`src/rtl/mac_unit_wave_seq.sv`:
```
// rtl/mac_unit_wave_seq.sv - self-sequencing bit-serial sparse-column dot-product MAC
//
// Takes one activation vector through act_valid/act_ready and keeps it in a
// register. Sparse weight bit-columns then arrive through col_valid/col_ready.
// Each column carries its own bit position in col_idx. For every column the
// selected, sign-applied lanes pass through an adder tree. The tree sum is
// shifted by col_idx and added to the accumulator. The column flagged
// col_last ends the vector, and the result is then offered on
// res_valid/res_ready.
//
// Ports:
//   clk, reset_n          clock, synchronous active-low reset
//   act_valid/act_ready   activation vector handshake, act = VEC_LENGTH lanes
//   col_valid/col_ready   column handshake, sign/w_bit per lane, col_idx, col_last
//   res_valid/res_ready   result handshake, result = accumulated dot product
//   col_count             columns accepted for the current vector (saturating)
module mac_unit_wave_seq #(
    parameter int DATA_WIDTH = 8,
    parameter int VEC_LENGTH = 16,
    parameter int W_PREC     = 8,
    localparam int IDX_WIDTH  = $clog2(W_PREC),
    localparam int PSUM_WIDTH = DATA_WIDTH + 1 + $clog2(VEC_LENGTH),
    localparam int RES_WIDTH  = PSUM_WIDTH + W_PREC
) (
    input  logic                                  clk,
    input  logic                                  reset_n,
    input  logic                                  act_valid,
    output logic                                  act_ready,
    input  logic [VEC_LENGTH-1:0][DATA_WIDTH-1:0] act,
    input  logic                                  col_valid,
    output logic                                  col_ready,
    input  logic [VEC_LENGTH-1:0]                 sign,
    input  logic [VEC_LENGTH-1:0]                 w_bit,
    input  logic [IDX_WIDTH-1:0]                  col_idx,
    input  logic                                  col_last,
    output logic                                  res_valid,
    input  logic                                  res_ready,
    output logic signed [RES_WIDTH-1:0]           result,
    output logic [IDX_WIDTH:0]                    col_count
);

    localparam logic [IDX_WIDTH:0] CNT_MAX = (IDX_WIDTH + 1)'(W_PREC);

    typedef enum logic [1:0] {
        IDLE  = 2'd0,
        ACCUM = 2'd1,
        DONE  = 2'd2
    } state_t;

    state_t                                state_q, state_d;
    logic [VEC_LENGTH-1:0][DATA_WIDTH-1:0] act_q, act_d;
    logic signed [RES_WIDTH-1:0]           acc_q, acc_d;
    logic signed [RES_WIDTH-1:0]           result_q, result_d;
    logic [IDX_WIDTH:0]                    col_count_q, col_count_d;

    // Heap-ordered adder tree: leaves sit at VEC_LENGTH-1 .. 2*VEC_LENGTH-2.
    // Node i sums nodes 2i+1 and 2i+2. Every node is PSUM_WIDTH wide, so
    // each level adds sign-extended operands and the tree cannot overflow.
    logic signed [PSUM_WIDTH-1:0] tree [2*VEC_LENGTH-1];
    logic signed [DATA_WIDTH:0]   lane_a;
    logic signed [DATA_WIDTH:0]   lane_v;
    logic signed [PSUM_WIDTH-1:0] psum;
    logic signed [RES_WIDTH-1:0]  psum_ext;
    logic signed [RES_WIDTH-1:0]  shifted;
    logic signed [RES_WIDTH-1:0]  acc_sum;

    always_comb begin
        lane_a = '0;
        lane_v = '0;
        for (int i = 0; i < 2*VEC_LENGTH-1; i++) begin
            tree[i] = '0;
        end
        for (int i = 0; i < VEC_LENGTH; i++) begin
            // One extra bit lets the negation of the most negative activation fit.
            lane_a = {act_q[i][DATA_WIDTH-1], act_q[i]};
            if (!w_bit[i]) begin
                lane_v = '0;
            end else if (sign[i]) begin
                lane_v = -lane_a;
            end else begin
                lane_v = lane_a;
            end
            tree[VEC_LENGTH-1+i] = {{(PSUM_WIDTH-DATA_WIDTH-1){lane_v[DATA_WIDTH]}}, lane_v};
        end
        for (int i = VEC_LENGTH-2; i >= 0; i--) begin
            tree[i] = tree[2*i+1] + tree[2*i+2];
        end
        psum     = tree[0];
        psum_ext = {{(RES_WIDTH-PSUM_WIDTH){psum[PSUM_WIDTH-1]}}, psum};
        shifted  = psum_ext <<< col_idx;
        acc_sum  = acc_q + shifted;
    end

    always_comb begin
        state_d     = state_q;
        act_d       = act_q;
        acc_d       = acc_q;
        result_d    = result_q;
        col_count_d = col_count_q;
        act_ready   = 1'b0;
        col_ready   = 1'b0;
        res_valid   = 1'b0;

        case (state_q)
            IDLE: begin
                act_ready = 1'b1;
                if (act_valid) begin
                    act_d       = act;
                    acc_d       = '0;
                    col_count_d = '0;
                    state_d     = ACCUM;
                end
            end
            ACCUM: begin
                col_ready = 1'b1;
                if (col_valid) begin
                    acc_d = acc_sum;
                    if (col_count_q != CNT_MAX) begin
                        col_count_d = col_count_q + 1'b1;
                    end
                    if (col_last) begin
                        // The result register is loaded only here. It keeps
                        // its stale value through the next IDLE/ACCUM phases.
                        result_d = acc_sum;
                        state_d  = DONE;
                    end
                end
            end
            DONE: begin
                res_valid = 1'b1;
                if (res_ready) begin
                    state_d = IDLE;
                end
            end
            default: begin
                state_d = IDLE;
            end
        endcase
    end

    always_ff @(posedge clk) begin
        if (!reset_n) begin
            state_q     <= IDLE;
            act_q       <= '0;
            acc_q       <= '0;
            result_q    <= '0;
            col_count_q <= '0;
        end else begin
            state_q     <= state_d;
            act_q       <= act_d;
            acc_q       <= acc_d;
            result_q    <= result_d;
            col_count_q <= col_count_d;
        end
    end

    assign result    = result_q;
    assign col_count = col_count_q;

endmodule
```
`config.mk`:
```
export PLATFORM = asap7
export DESIGN_NAME = mac_unit_wave_seq
export DESIGN_NICKNAME = d
export VERILOG_FILES = /design/src/rtl/mac_unit_wave_seq.sv
export SDC_FILE = /design/constraint.sdc
export NUM_CORES = 1
export LEC_CHECK = 0
export BUFFER_PORTS_ARGS = -buffer_cell BUFx2_ASAP7_75t_R
export CORE_UTILIZATION = 30
export CORNER = TC
export CTS_CLUSTER_DIAMETER = 15
export DETAILED_ROUTE_END_ITERATION = 12
export SLEW_MARGIN = 40
export SYNTH_ARGS = -nofsm -noshare
export SYNTH_HDL_FRONTEND = slang
export SYNTH_SLANG_ARGS = --single-unit
```
`constraint.sdc`:
```
# times in ps, capacitances in fF
create_clock -name clk -period 2340 [get_ports clk]
set_clock_uncertainty 10 [all_clocks]
set_input_delay 117 -clock clk [delete_from_list [all_inputs] [get_ports clk]]
set_output_delay 117 -clock clk [all_outputs]
set_load 2 [all_outputs]
```
==> results.txt, run 1 <==
For this design, the slowest cell found on the critical path is FAx1_ASAP7_75t_R. Summed over all nets, the half-perimeter wirelength after detailed placement is 4360 um. Counting distinct cell types in the post-synthesis netlist gives 43. The via count of the first global-routing pass came out at 15,840. The average cell area after synthesis works out to 0.1187 sq um.

The run gives 0.3033 as the starting density of the core. The number of inserted diodes came out at 0. The remaining max-slew budget at the tightest pin came out at 0.4401. For this run, the leading register cell type out of synthesis is DFFHQNx1_ASAP7_75t_R. The placed instances occupy a cell area of 246.9 sq um. Worst setup path endpoint: result[18]$_SDFFE_PN0P_. TritonCTS built the clock tree. The clock transition at the registers of the reported paths was 15 ps.

From synthesis to final layout, the design area changed by 11.18%. The routed length on M3 is 2547 um, and the number of synthesized register bits is 176. The number of routed nets with antenna violations is 0. The tools report the sum of negative setup slack as 0 ps.

The filler cell count in the final layout was 3,604. For this block, the routed nets add up to 5333 um of wire. The routed length per instance is 2.271 um, and the synthesized netlist cell count is 1,953. In the layout the commonest cells are INVx1_ASAP7_75t_R, BUFx2_ASAP7_75t_R, DFFHQNx1_ASAP7_75t_R, OA211x2_ASAP7_75t_R, NAND2x1_ASAP7_75t_R. The minimum clock period was 1469 ps; the number of cells on the worst hold path was 3.

The start point of the critical path is act_q[49]$_SDFFE_PN0P_. Height of the chip: 29.80 um. On the critical path the largest part of the delay comes from adder cells. The area of the die was 887.9 sq um; the synthesized area was 231.8 sq um.

The worst hold path belongs to the class in -> reg. Area fraction of the dominant cell type after synthesis: 0.2214. The weighted congestion at the end of routability-driven global placement is 0.5792, and the combined area of the multi-input logic cells is 158.9 sq um.

The flow ran to the end, and the final reports show no timing, DRC or antenna violations. Setup violations remaining at the end of the flow were counted as 0. The endpoint identified for the worst register-to-register timing path is result[18]$_SDFFE_PN0P_. Max-cap violations in this run came to 0. The total number of H-tree levels is 4. For the final design utilization, the log shows 0.3372.

The clock root buffer was BUFx8_ASAP7_75t_R. The worst reg2reg path depth was 32. The capturing element type of the critical path is a flop. The most common cell type on the critical path is FAx1_ASAP7_75t_R. Type of element launching the critical path: a flop. After floorplanning, the core was divided into 102 placement rows.

The number of buffers added to fix hold violations after cts is 0, and the iteration count of the initial detailed-routing pass is 4. Ranked by total cell area, the synthesized netlist is headed by DFFHQNx1_ASAP7_75t_R, FAx1_ASAP7_75t_R, OA211x2_ASAP7_75t_R. The total routing resource utilization after global routing was 0.07322. The logs give 1527 ps for the data arrival time of the critical path and 51.32 sq um for the sequential cell area in the final layout. In this run the number of cells on the critical path is 32. Proportion of synthesized chip area in sequential cells: 0.2214.

The routed design uses 406 um of M4 wire. After floorplanning, the core was sized to cover 764.4 sq um. The worst register-to-register path begins at act_q[49]$_SDFFE_PN0P_. Setup repair after global routing left no endpoint under its margin. The first global-routing pass estimated 8372 um of wire.

Global routing finished with a remaining overflow of 0. The yosys synthesis warning count is 1, and the transition time of the tightest slew-check pin is 179.2 ps. The detail-routed via count per cell works out to 7.221.

The detailed router finished its first iteration with 476 violations. The number of setup buffers added after CTS came out at 0. Commonest non-fill, non-tap cell in the layout: INVx1_ASAP7_75t_R.

197 I/O pins were placed. Together, buffers and inverters on the worst path number 5. Along the worst path, the maximum fanout reaches 7. Cell area after layout: 257.7 sq um. The largest single stage delay on the critical path is 141 ps. The width of the die was 29.80 um.

The detailed-route via count is 16,960. The clock passes through at most 2 buffers. The share of the clock period used by the worst path was 0.6277; the quantity of gates resized following cts was 0. The maximum achievable frequency is 680.8 MHz, and the M2 routed wirelength after detailed routing is 2228 um. The number of slew-limit violations in the final report was 0; the number of clock sinks was 176. For the worst setup path, the data required time is 2398 ps. At the end of the flow, the number of nets in the layout was 2,380. The clock latency at the later pin of the worst-skew pair was 86 ps. Entering global routing, the biggest net connects 126 pins.

The share of flip-flops with an asynchronous set or reset was 0. The critical setup path kind is reg -> reg. The tools report the number of nets produced by synthesis as 2,254.

The largest total area in the synthesized netlist belongs to DFFHQNx1_ASAP7_75t_R. Number of input and output port buffers inserted: 196. The logs give 17 for the number of buffers inserted during clock tree synthesis and 871 ps for the setup slack of the worst register-to-register path.

The share of final-layout standard cells stronger than drive strength 1 is 0.3834, and the final hold violation count is 0. In the routed design, unresolved DRC markers number 0.
==> cells in the mapped netlist, types with 2 or more instances <==
cell and n:
OA21x2_ASAP7_75t_R 50, BUFx2_ASAP7_75t_R 94, AND3x1_ASAP7_75t_R 127, AND5x2_ASAP7_75t_R 2, NAND2x1_ASAP7_75t_R 155, AO21x1_ASAP7_75t_R 102, OA221x2_ASAP7_75t_R 3, XNOR2x1_ASAP7_75t_R 2
OA211x2_ASAP7_75t_R 159, AOI21x1_ASAP7_75t_R 22, AO22x1_ASAP7_75t_R 11, OA222x2_ASAP7_75t_R 2, AOI22x1_ASAP7_75t_R 2, AO33x2_ASAP7_75t_R 2, NOR2x1_ASAP7_75t_R 28, OR4x1_ASAP7_75t_R 18
MAJx2_ASAP7_75t_R 14, OA31x2_ASAP7_75t_R 7, XNOR2x2_ASAP7_75t_R 50, OR5x1_ASAP7_75t_R 5, AOI211x1_ASAP7_75t_R 5, AO32x1_ASAP7_75t_R 11, DFFHQNx1_ASAP7_75t_R 176, XOR2x2_ASAP7_75t_R 68
OA22x2_ASAP7_75t_R 3, FAx1_ASAP7_75t_R 132, AO221x1_ASAP7_75t_R 9, OR2x2_ASAP7_75t_R 59, NAND3x1_ASAP7_75t_R 3, BUFx3_ASAP7_75t_R 5, AND5x1_ASAP7_75t_R 6, AO31x2_ASAP7_75t_R 11
AND2x2_ASAP7_75t_R 123, OAI21x1_ASAP7_75t_R 62, AND4x1_ASAP7_75t_R 12, AO211x2_ASAP7_75t_R 8, OR3x1_ASAP7_75t_R 72, INVx1_ASAP7_75t_R 328
==> worst register-to-register path: cells and delay by family, from the launching register on <==
family	cells	stage delay [ps]
compound gates	8	230
xor+xnor	2	68
fa+ha+maj	6	538
buf+inv	5	144
flops	1	73
simple gates	11	391
==> per-stage QoR <==
step / setup WS (ps) / hold WS [ps] / std cells
global route: 829.4 / 40.58 / 2348
floorplan: 998.9 / 54.43 / 1953
finish: 871.2 / 46.57 / 2348
detailed placement: 800.2 / 57.09 / 2310
CTS: 866.9 / 35.81 / 2342
global placement: 828.3 / 56.64 / 2310
==> cell families (layout without fill, tap and decap cells) <==
family | Yosys count | after routing | share of synthesized area
buf+inv | 427 | 566 | 0.09333
compound gates | 472 | 472 | 0.2408
xor+xnor | 120 | 120 | 0.08314
fa+ha+maj | 146 | 146 | 0.1242
flops | 176 | 176 | 0.2214
simple gates | 612 | 612 | 0.2372
==> cell type report <==
| class | instances | share of cell area |
|---|---|---|
| Inverter | 328 | 0.05566 |
| Sequential cell | 176 | 0.1991 |
| Tap cell | 256 | 0.02896 |
| Timing Repair Buffer | 206 | 0.06545 |
| Clock buffer | 22 | 0.02568 |
| Clock inverter | 10 | 0.008768 |
| Multi-Input combinational cell | 1350 | 0.6164 |
==> layer usage <==
metal	track usage	up-vias	part of all wire
M7	0	-	0
M1	-	6489	-
M3	0.1409	835	0.48
M4	0.02235	123	0.076
M6	0	0	0
M5	0.01673	0	0.028
M2	0.1780	9509	0.42
==> flip-flops by register name, summed over array words and instances, names as in the netlist <==
register   count
result        21
acc_q         21
state_q        2
col_count      4
act_q        128
==> worst min path at each step <==
stage                             from                      end  slack, ps
2_1_floorplan  result[14]$_SDFFE_PN0P_  result[14]$_SDFFE_PN0P_         54
3_3_place_gp   result[14]$_SDFFE_PN0P_  result[14]$_SDFFE_PN0P_         57
3_5_place_dp   result[20]$_SDFFE_PN0P_  result[20]$_SDFFE_PN0P_         57
4_1_cts                      res_ready  state_q[1]$_SDFFE_PN0P_         36
5_1_grt                      res_ready  state_q[1]$_SDFFE_PN0P_         41
6_report                     res_ready  state_q[1]$_SDFFE_PN0P_         47
Power of run 1 is left out: the tool's default activity adds up to more than one toggle a clock period on the data nets, which glitch-free logic cannot reach.
==> run 2: changes to the inputs <==
- ABC_AREA: default -> 1
- clock period: 2340 -> 1410 ps (I/O delays scaled with it)
==> results.txt, run 2 <==
Final-report setup violation count: 0 (unchanged). Routed length per instance: 1.990 um (-12%). The commonest cells after synthesis are INVx1_ASAP7_75t_R, OA21x2_ASAP7_75t_R, DFFHQNx1_ASAP7_75t_R. The iteration count of the initial detailed-routing pass came out at 4 (unchanged). Counting stages on the worst path, the most repeated cell is NOR2x1_ASAP7_75t_R.

The library cells used most frequently in the layout, excluding fill and tap cells, are INVx1_ASAP7_75t_R, BUFx2_ASAP7_75t_R, OA21x2_ASAP7_75t_R, DFFHQNx1_ASAP7_75t_R, NOR2x1_ASAP7_75t_R. The layout-stage area growth over the synthesis result is 16.55%, and the filler cell count in the final layout is 3,603 (-0.028%). The run gives 755.1 MHz (+11%) as the maximum achievable frequency.

The primary flip-flop cell chosen by synthesis mapping is DFFHQNx1_ASAP7_75t_R. For the count of different cell masters after synthesis, the log shows 37 (-14%). The largest fanout on the critical path came out at 6 (-1). Number of rows in the core area: 102 (unchanged).

Setup repair after global routing left no endpoint under its margin. The DRC violation total after the first TritonRoute iteration was 348 (-27%); the number of routed nets with antenna violations was 0 (unchanged). The total wire length was 5291 um (-0.79%). The commonest non-fill, non-tap cell in the layout is INVx1_ASAP7_75t_R. The total I/O pin count was 197 (unchanged); the final hold violation count was 0 (unchanged).

Width of the die: 29.81 um (about the same). The worst hold path belongs to the class in -> reg. Remaining max-slew budget at the tightest pin: 0.4482 (+0.008098). TritonCTS built the clock tree. For the number of nets produced by synthesis, the log shows 2,400 (+6.5%). The logs give 4307 um (-1.2%) for the half-perimeter wire length of the detailed placement result and 0 (unchanged) for the number of remaining DRC errors. The tools report the via count of the first global-routing pass as 16,790 (+6.0%).

The detail-routed via count per cell is 6.521 (-9.7%). The share of flip-flops with an asynchronous set or reset is 0 (unchanged). The clock latency at the later pin of the worst-skew pair was 90 ps (+3 ps); the weighted congestion at the end of routability-driven global placement was 0.5824 (+0.55%). The tools report the maximum buffer depth of the clock tree as 2 (unchanged).

The critical setup path kind was reg -> reg. The run finished with clean final reports. Synthesized area: 232.0 sq um (about the same).

The run gives 176 (unchanged) as the number of clock sinks. The worst setup path is captured at a flop. Number of inserted diodes: 0 (unchanged). Number of nets in the layout: 2,691 (+13%). The largest incremental delay on the critical path is 82 ps (-58 ps).

The area fraction of the dominant cell type after synthesis works out to 0.2212 (about the same). The tools report the area of the die as 888.5 sq um (about the same). The height of the chip was 29.81 um (about the same). The synthesized netlist cell count is 2,099 (+7.5%). The register with the most flip-flops in the final layout is act_q.

The global-route wire length before repair was 8436 um (+0.76%). The tools report the proportion of synthesized chip area in sequential cells as 0.2212 (about the same). In the post-synthesis netlist, the cell with the most instances is INVx1_ASAP7_75t_R. The number of flip-flops in the largest register came out at 128 (unchanged). Share of final-layout standard cells stronger than drive strength 1: 0.3591 (-0.02423).

Library cell with the largest summed area after synthesis: DFFHQNx1_ASAP7_75t_R. The minimum clock period is 1324 ps (-144.5 ps). Ranked by total cell area, the synthesized netlist is headed by DFFHQNx1_ASAP7_75t_R, OA21x2_ASAP7_75t_R, FAx1_ASAP7_75t_R.

The tools report the number of slew-limit violations in the final report as 0 (unchanged). The number of buffers inserted during clock tree synthesis was 17 (unchanged). The global-route congestion overflow total was 0 (unchanged); the clock transition at the registers of the reported paths was 16 ps (about the same). STA classifies the critical path startpoint as a flop. The data arrival time of the critical path is 1375 ps (-151 ps). The setup slack of the worst register-to-register path is 86 ps (-785 ps), and the transition time of the tightest slew-check pin is 176.6 ps (-2.591 ps).

For the yosys synthesis warning count, the log shows 1 (unchanged). The total routing resource utilization after global routing is 0.07357 (+0.0003536), and the starting density of the core is 0.3035 (about the same). Clock root buffer: BUFx8_ASAP7_75t_R. The tools report the combined area of the multi-input logic cells as 154.3 sq um (-2.9%).

The share of the clock period used by the worst path is 0.9392 (+0.3115). The logs give 0 (unchanged) for the max-capacitance violation count and 17,340 (+2.3%) for the detailed-route via count. The average cell area after synthesis was 0.1105 sq um (-6.9%).

The logs give 764.4 sq um (unchanged) for the core area and 51.32 sq um (unchanged) for the sequential cell area in the final layout. The pin count of the biggest net entering global routing is 93 (-26%), and the number of input and output port buffers inserted is 196 (unchanged). Sum of negative setup slack: 0 ps (unchanged).

The number of synthesized register bits was 176 (unchanged); the total number of H-tree levels was 4 (unchanged). The critical-path cell with the highest stage delay was FAx1_ASAP7_75t_R. Required time of the critical path: 1461 ps (-937 ps).
-- run 2: cell types whose count changed in the layout (fill, tap and decap cells not counted), sizes merged, moves of 30 or more --
cell	delta
AOI21	+114
XNOR2	-42
NOR2	+118
OAI21	+32
OA21	+234
XOR2	-30
INV	+154
NAND2	-56
OA211	-156
OR2	-51
BUF	+137
-- run 2: layout make-up --
| type | count | area share |
|---|---|---|
| multi-input cells | 1374 | 0.5705 |
| inverters | 478 | 0.07840 |
| clock inverters | 10 | 0.004476 |
| clock buffers | 22 | 0.02513 |
| flip-flops and latches | 176 | 0.1898 |
| well taps | 256 | 0.02761 |
| repair buffers | 343 | 0.1041 |
-- run 2: kinds of logic (layout without fill, tap and decap cells) --
family	after synthesis	count (layout)	share of synthesized area
buf+inv	549	853	0.1139
xor+xnor	48	48	0.03325
flops	176	176	0.2212
simple gates	556	556	0.2251
compound gates	636	636	0.2893
fa+ha+maj	134	134	0.1173
-- run 2: per-layer routing --
layer | part of all wire | GRT usage | wire [um]
M2 | 0.40 | 0.1649 | 2112
M3 | 0.51 | 0.1531 | 2679
M4 | 0.063 | 0.01986 | 334
M5 | 0.031 | 0.01938 | 165
M6 | 0 | 0 | 0
M7 | 0 | 0 | 0
-- run 2: worst paths after layout --
check / cells after the start / startpoint / to
max: 41 / act_q[48]$_SDFFE_PN0P_ / acc_q[19]$_SDFFE_PN0P_
min: 2 / act[4] / act_q[4]$_SDFFE_PN0P_
max reg2reg: 41 / act_q[48]$_SDFFE_PN0P_ / acc_q[19]$_SDFFE_PN0P_
min reg2reg: 2 / result[18]$_SDFFE_PN0P_ / result[18]$_SDFFE_PN0P_
-- run 2: through the flow --
| step | utilization | cells | hold WS (ps) | area [sq um] | worst slack, ps |
|---|---|---|---|---|---|
| 2_1_floorplan | - | 2099 | 54.61 | 232.0 | 159.3 |
| 3_3_place_gp | 0.3262 | 2487 | 56.83 | 249.3 | 57.03 |
| 3_5_place_dp | 0.3277 | 2491 | 57.13 | 250.5 | 32.93 |
| 4_1_cts | 0.3503 | 2650 | 0.3946 | 267.7 | 35.32 |
| 5_1_grt | 0.3537 | 2659 | 0.4876 | 270.4 | 20.61 |
| 6_report | 0.3537 | 2659 | 4.501 | 270.4 | 85.69 |
-- run 2: what timing repair did --
action | in CTS | in global routing
setup buffers | 0 | 3
hold buffers | 127 | 0
endpoints found under the setup margin | 0 | 12
endpoints found under the hold margin | 127 | 0
gates resized for setup | 0 | 0
-- run 2: critical path, delay by kind of cell (launching register included) --
kind	cells	cell delay, ps
flops	1	60
buf+inv	7	150
fa+ha+maj	6	366
compound gates	11	266
simple gates	14	311
xor+xnor	3	129
Power of run 2 is left out for the same reason.
==> run 3: changes to the inputs <==
- BUFFER_PORTS_ARGS: -buffer_cell BUFx2_ASAP7_75t_R -> -buffer_cell BUFx4_ASAP7_75t_R
==> results.txt, run 3 (synthesis gave the netlist of run 2 again) <==
The global-route wire length before repair is 8250 um (-2.2%), and the share of final-layout standard cells stronger than drive strength 1 is 0.3388 (-0.02036). The clock transition at the registers of the reported paths is 17 ps (about the same), and the final hold violation count is 0 (unchanged). The number of remaining DRC errors was 0 (unchanged). Minimum clock period: 1315 ps (-9.058 ps). The required time of the critical path is 1461 ps (about the same), and the largest incremental delay on the critical path is 83 ps (about the same). The layout-stage area growth over the synthesis result was 16.55% (about the same).

The run gives 51.32 sq um (unchanged) as the sequential cell area in the final layout. For the total number of H-tree levels, the log shows 4 (unchanged). The critical-path cell with the highest stage delay is FAx1_ASAP7_75t_R. The number of clock sinks came out at 176 (unchanged). The starting density of the core came out at 0.3035 (unchanged).

The half-perimeter wire length of the detailed placement result is 4273 um (-0.78%), and the core area is 764.4 sq um (unchanged). CTS placed an instance of BUFx8_ASAP7_75t_R at the clock tree root. In the layout the commonest cells are INVx1_ASAP7_75t_R, OA21x2_ASAP7_75t_R, BUFx4_ASAP7_75t_R, DFFHQNx1_ASAP7_75t_R, NOR2x1_ASAP7_75t_R.

The transition time of the tightest slew-check pin was 169.1 ps (-7.440 ps); the quantity of gates resized following cts was 0 (unchanged). The run gives 102 (unchanged) as the number of rows in the core area. The detailed-route via count is 16,920 (-2.4%), and the clock latency at the later pin of the worst-skew pair is 88 ps (-2 ps).

Path class of the lowest-slack min-delay path: in -> reg. The logs give 0 (unchanged) for the number of routed nets with antenna violations and 17 (unchanged) for the number of buffers inserted during clock tree synthesis. The routed length per instance was 2.019 um (+1.4%); the final-report setup violation count was 0 (unchanged). The global-route congestion overflow total came out at 0 (unchanged). Capturing element type of the critical path: a flop. Width of the die: 29.81 um (unchanged). The total routing resource utilization after global routing is 0.07216 (-0.001410). The worst hold-check slack is 5.545 ps (+1.044 ps), and the combined area of the multi-input logic cells is 154.3 sq um (unchanged). The logs give 2,487 (-0.16%) for the count of placed standard cells including taps and 0 ps (unchanged) for the sum of negative setup slack. Via count of the first global-routing pass: 16,140 (-3.9%). The most common cell type on the critical path is NOR2x1_ASAP7_75t_R. The maximum achievable frequency was 760.3 MHz (+0.69%); the final design utilization was 0.3537 (about the same).

The DRC violation total after the first TritonRoute iteration is 296 (-15%). The worst setup path is launched from a flop. For the maximum buffer depth of the clock tree, the log shows 2 (unchanged). The tools report the weighted congestion at the end of routability-driven global placement as 0.5833 (+0.15%).

Final instance count without filler cells: 2,585 (-2.8%). Ranked by flip-flop count, first place goes to act_q. The tools report the pin count of the biggest net entering global routing as 93 (unchanged).

TritonCTS built the clock tree. The number of nets in the layout was 2,617 (-2.7%); the total wire length was 5218 um (-1.4%). The largest fanout on the critical path is 6 (unchanged), and the share of the clock period used by the worst path is 0.9328 (-0.006424).

The number of flip-flops in the largest register came out at 128 (unchanged). The commonest non-fill, non-tap cell in the layout was INVx1_ASAP7_75t_R. The run gives 4 (unchanged) as the iteration count of the initial detailed-routing pass.

The data arrival time of the critical path came out at 1366 ps (-9 ps). Critical setup path kind: reg -> reg. The number of inserted diodes was 0 (unchanged). The run gives 3,657 (+1.5%) as the filler cell count in the final layout. The flow ran to the end, and the final reports show no timing, DRC or antenna violations. The remaining max-slew budget at the tightest pin is 0.4714 (+0.02325).

The run gives 888.5 sq um (unchanged) as the area of the die. The number of input and output port buffers inserted is 196 (unchanged), and the total I/O pin count is 197 (unchanged). The detail-routed via count per cell came out at 6.544 (+0.35%). Setup repair after global routing left no endpoint under its margin.

The number of slew-limit violations in the final report is 0 (unchanged), and the height of the chip is 29.81 um (unchanged). The run gives 0 (unchanged) as the max-capacitance violation count.
[run 3: per-stage QoR]
stage | instance area (sq um) | setup slack, ps
after floorplan | 232.0 | 159.3
after global placement | 255.0 | 57.00
after global routing | 270.4 | 36.78
after CTS | 264.0 | 37.24
after detailed placement | 255.0 | 28.06
final | 270.4 | 94.75
[run 3: metal layers]
metal | track usage | wire, um | vias up
M7 | 0 | 0 | -
M6 | 0 | 0 | 0
M5 | 0.01862 | 159 | 0
M4 | 0.02132 | 338 | 133
M3 | 0.1494 | 2643 | 690
M2 | 0.1614 | 2078 | 9314
M1 | - | - | 6780
[run 3: cell type report]
class / count / share of cell area
Clock inverter: 10 / 0.005338
Inverter: 478 / 0.07840
Clock buffer: 22 / 0.02518
Tap cell: 256 / 0.02761
Sequential cell: 176 / 0.1898
Multi-Input combinational cell: 1374 / 0.5705
Timing Repair Buffer: 269 / 0.1032
[run 3: final timing paths]
path                             end  slack, ps                     from  cells past startpoint
min          act_q[125]$_SDFFE_PN0P_          6                 act[125]                      2
max           acc_q[19]$_SDFFE_PN0P_         95   act_q[48]$_SDFFE_PN0P_                     40
max reg2reg   acc_q[19]$_SDFFE_PN0P_         95   act_q[48]$_SDFFE_PN0P_                     40
min reg2reg  result[19]$_SDFFE_PN0P_         56  result[19]$_SDFFE_PN0P_                      2
[run 3: worst max-delay path, delay by kind of cell (launching register included)]
kind | cells | cell delay (ps)
DFF | 1 | 61
adders and majority gates | 6 | 378
and+or+nand+nor | 14 | 306
buffers and inverters | 6 | 142
AOI/OAI and AO/OA | 11 | 264
xor gates and xnor gates | 3 | 122
[run 3: repair_timing]
action,CTS,global route
setup buffers,0,4
hold buffers,9,44
endpoints found under the hold margin,9,44
endpoints found under the setup margin,0,12
Power of run 3 is left out for the same reason.
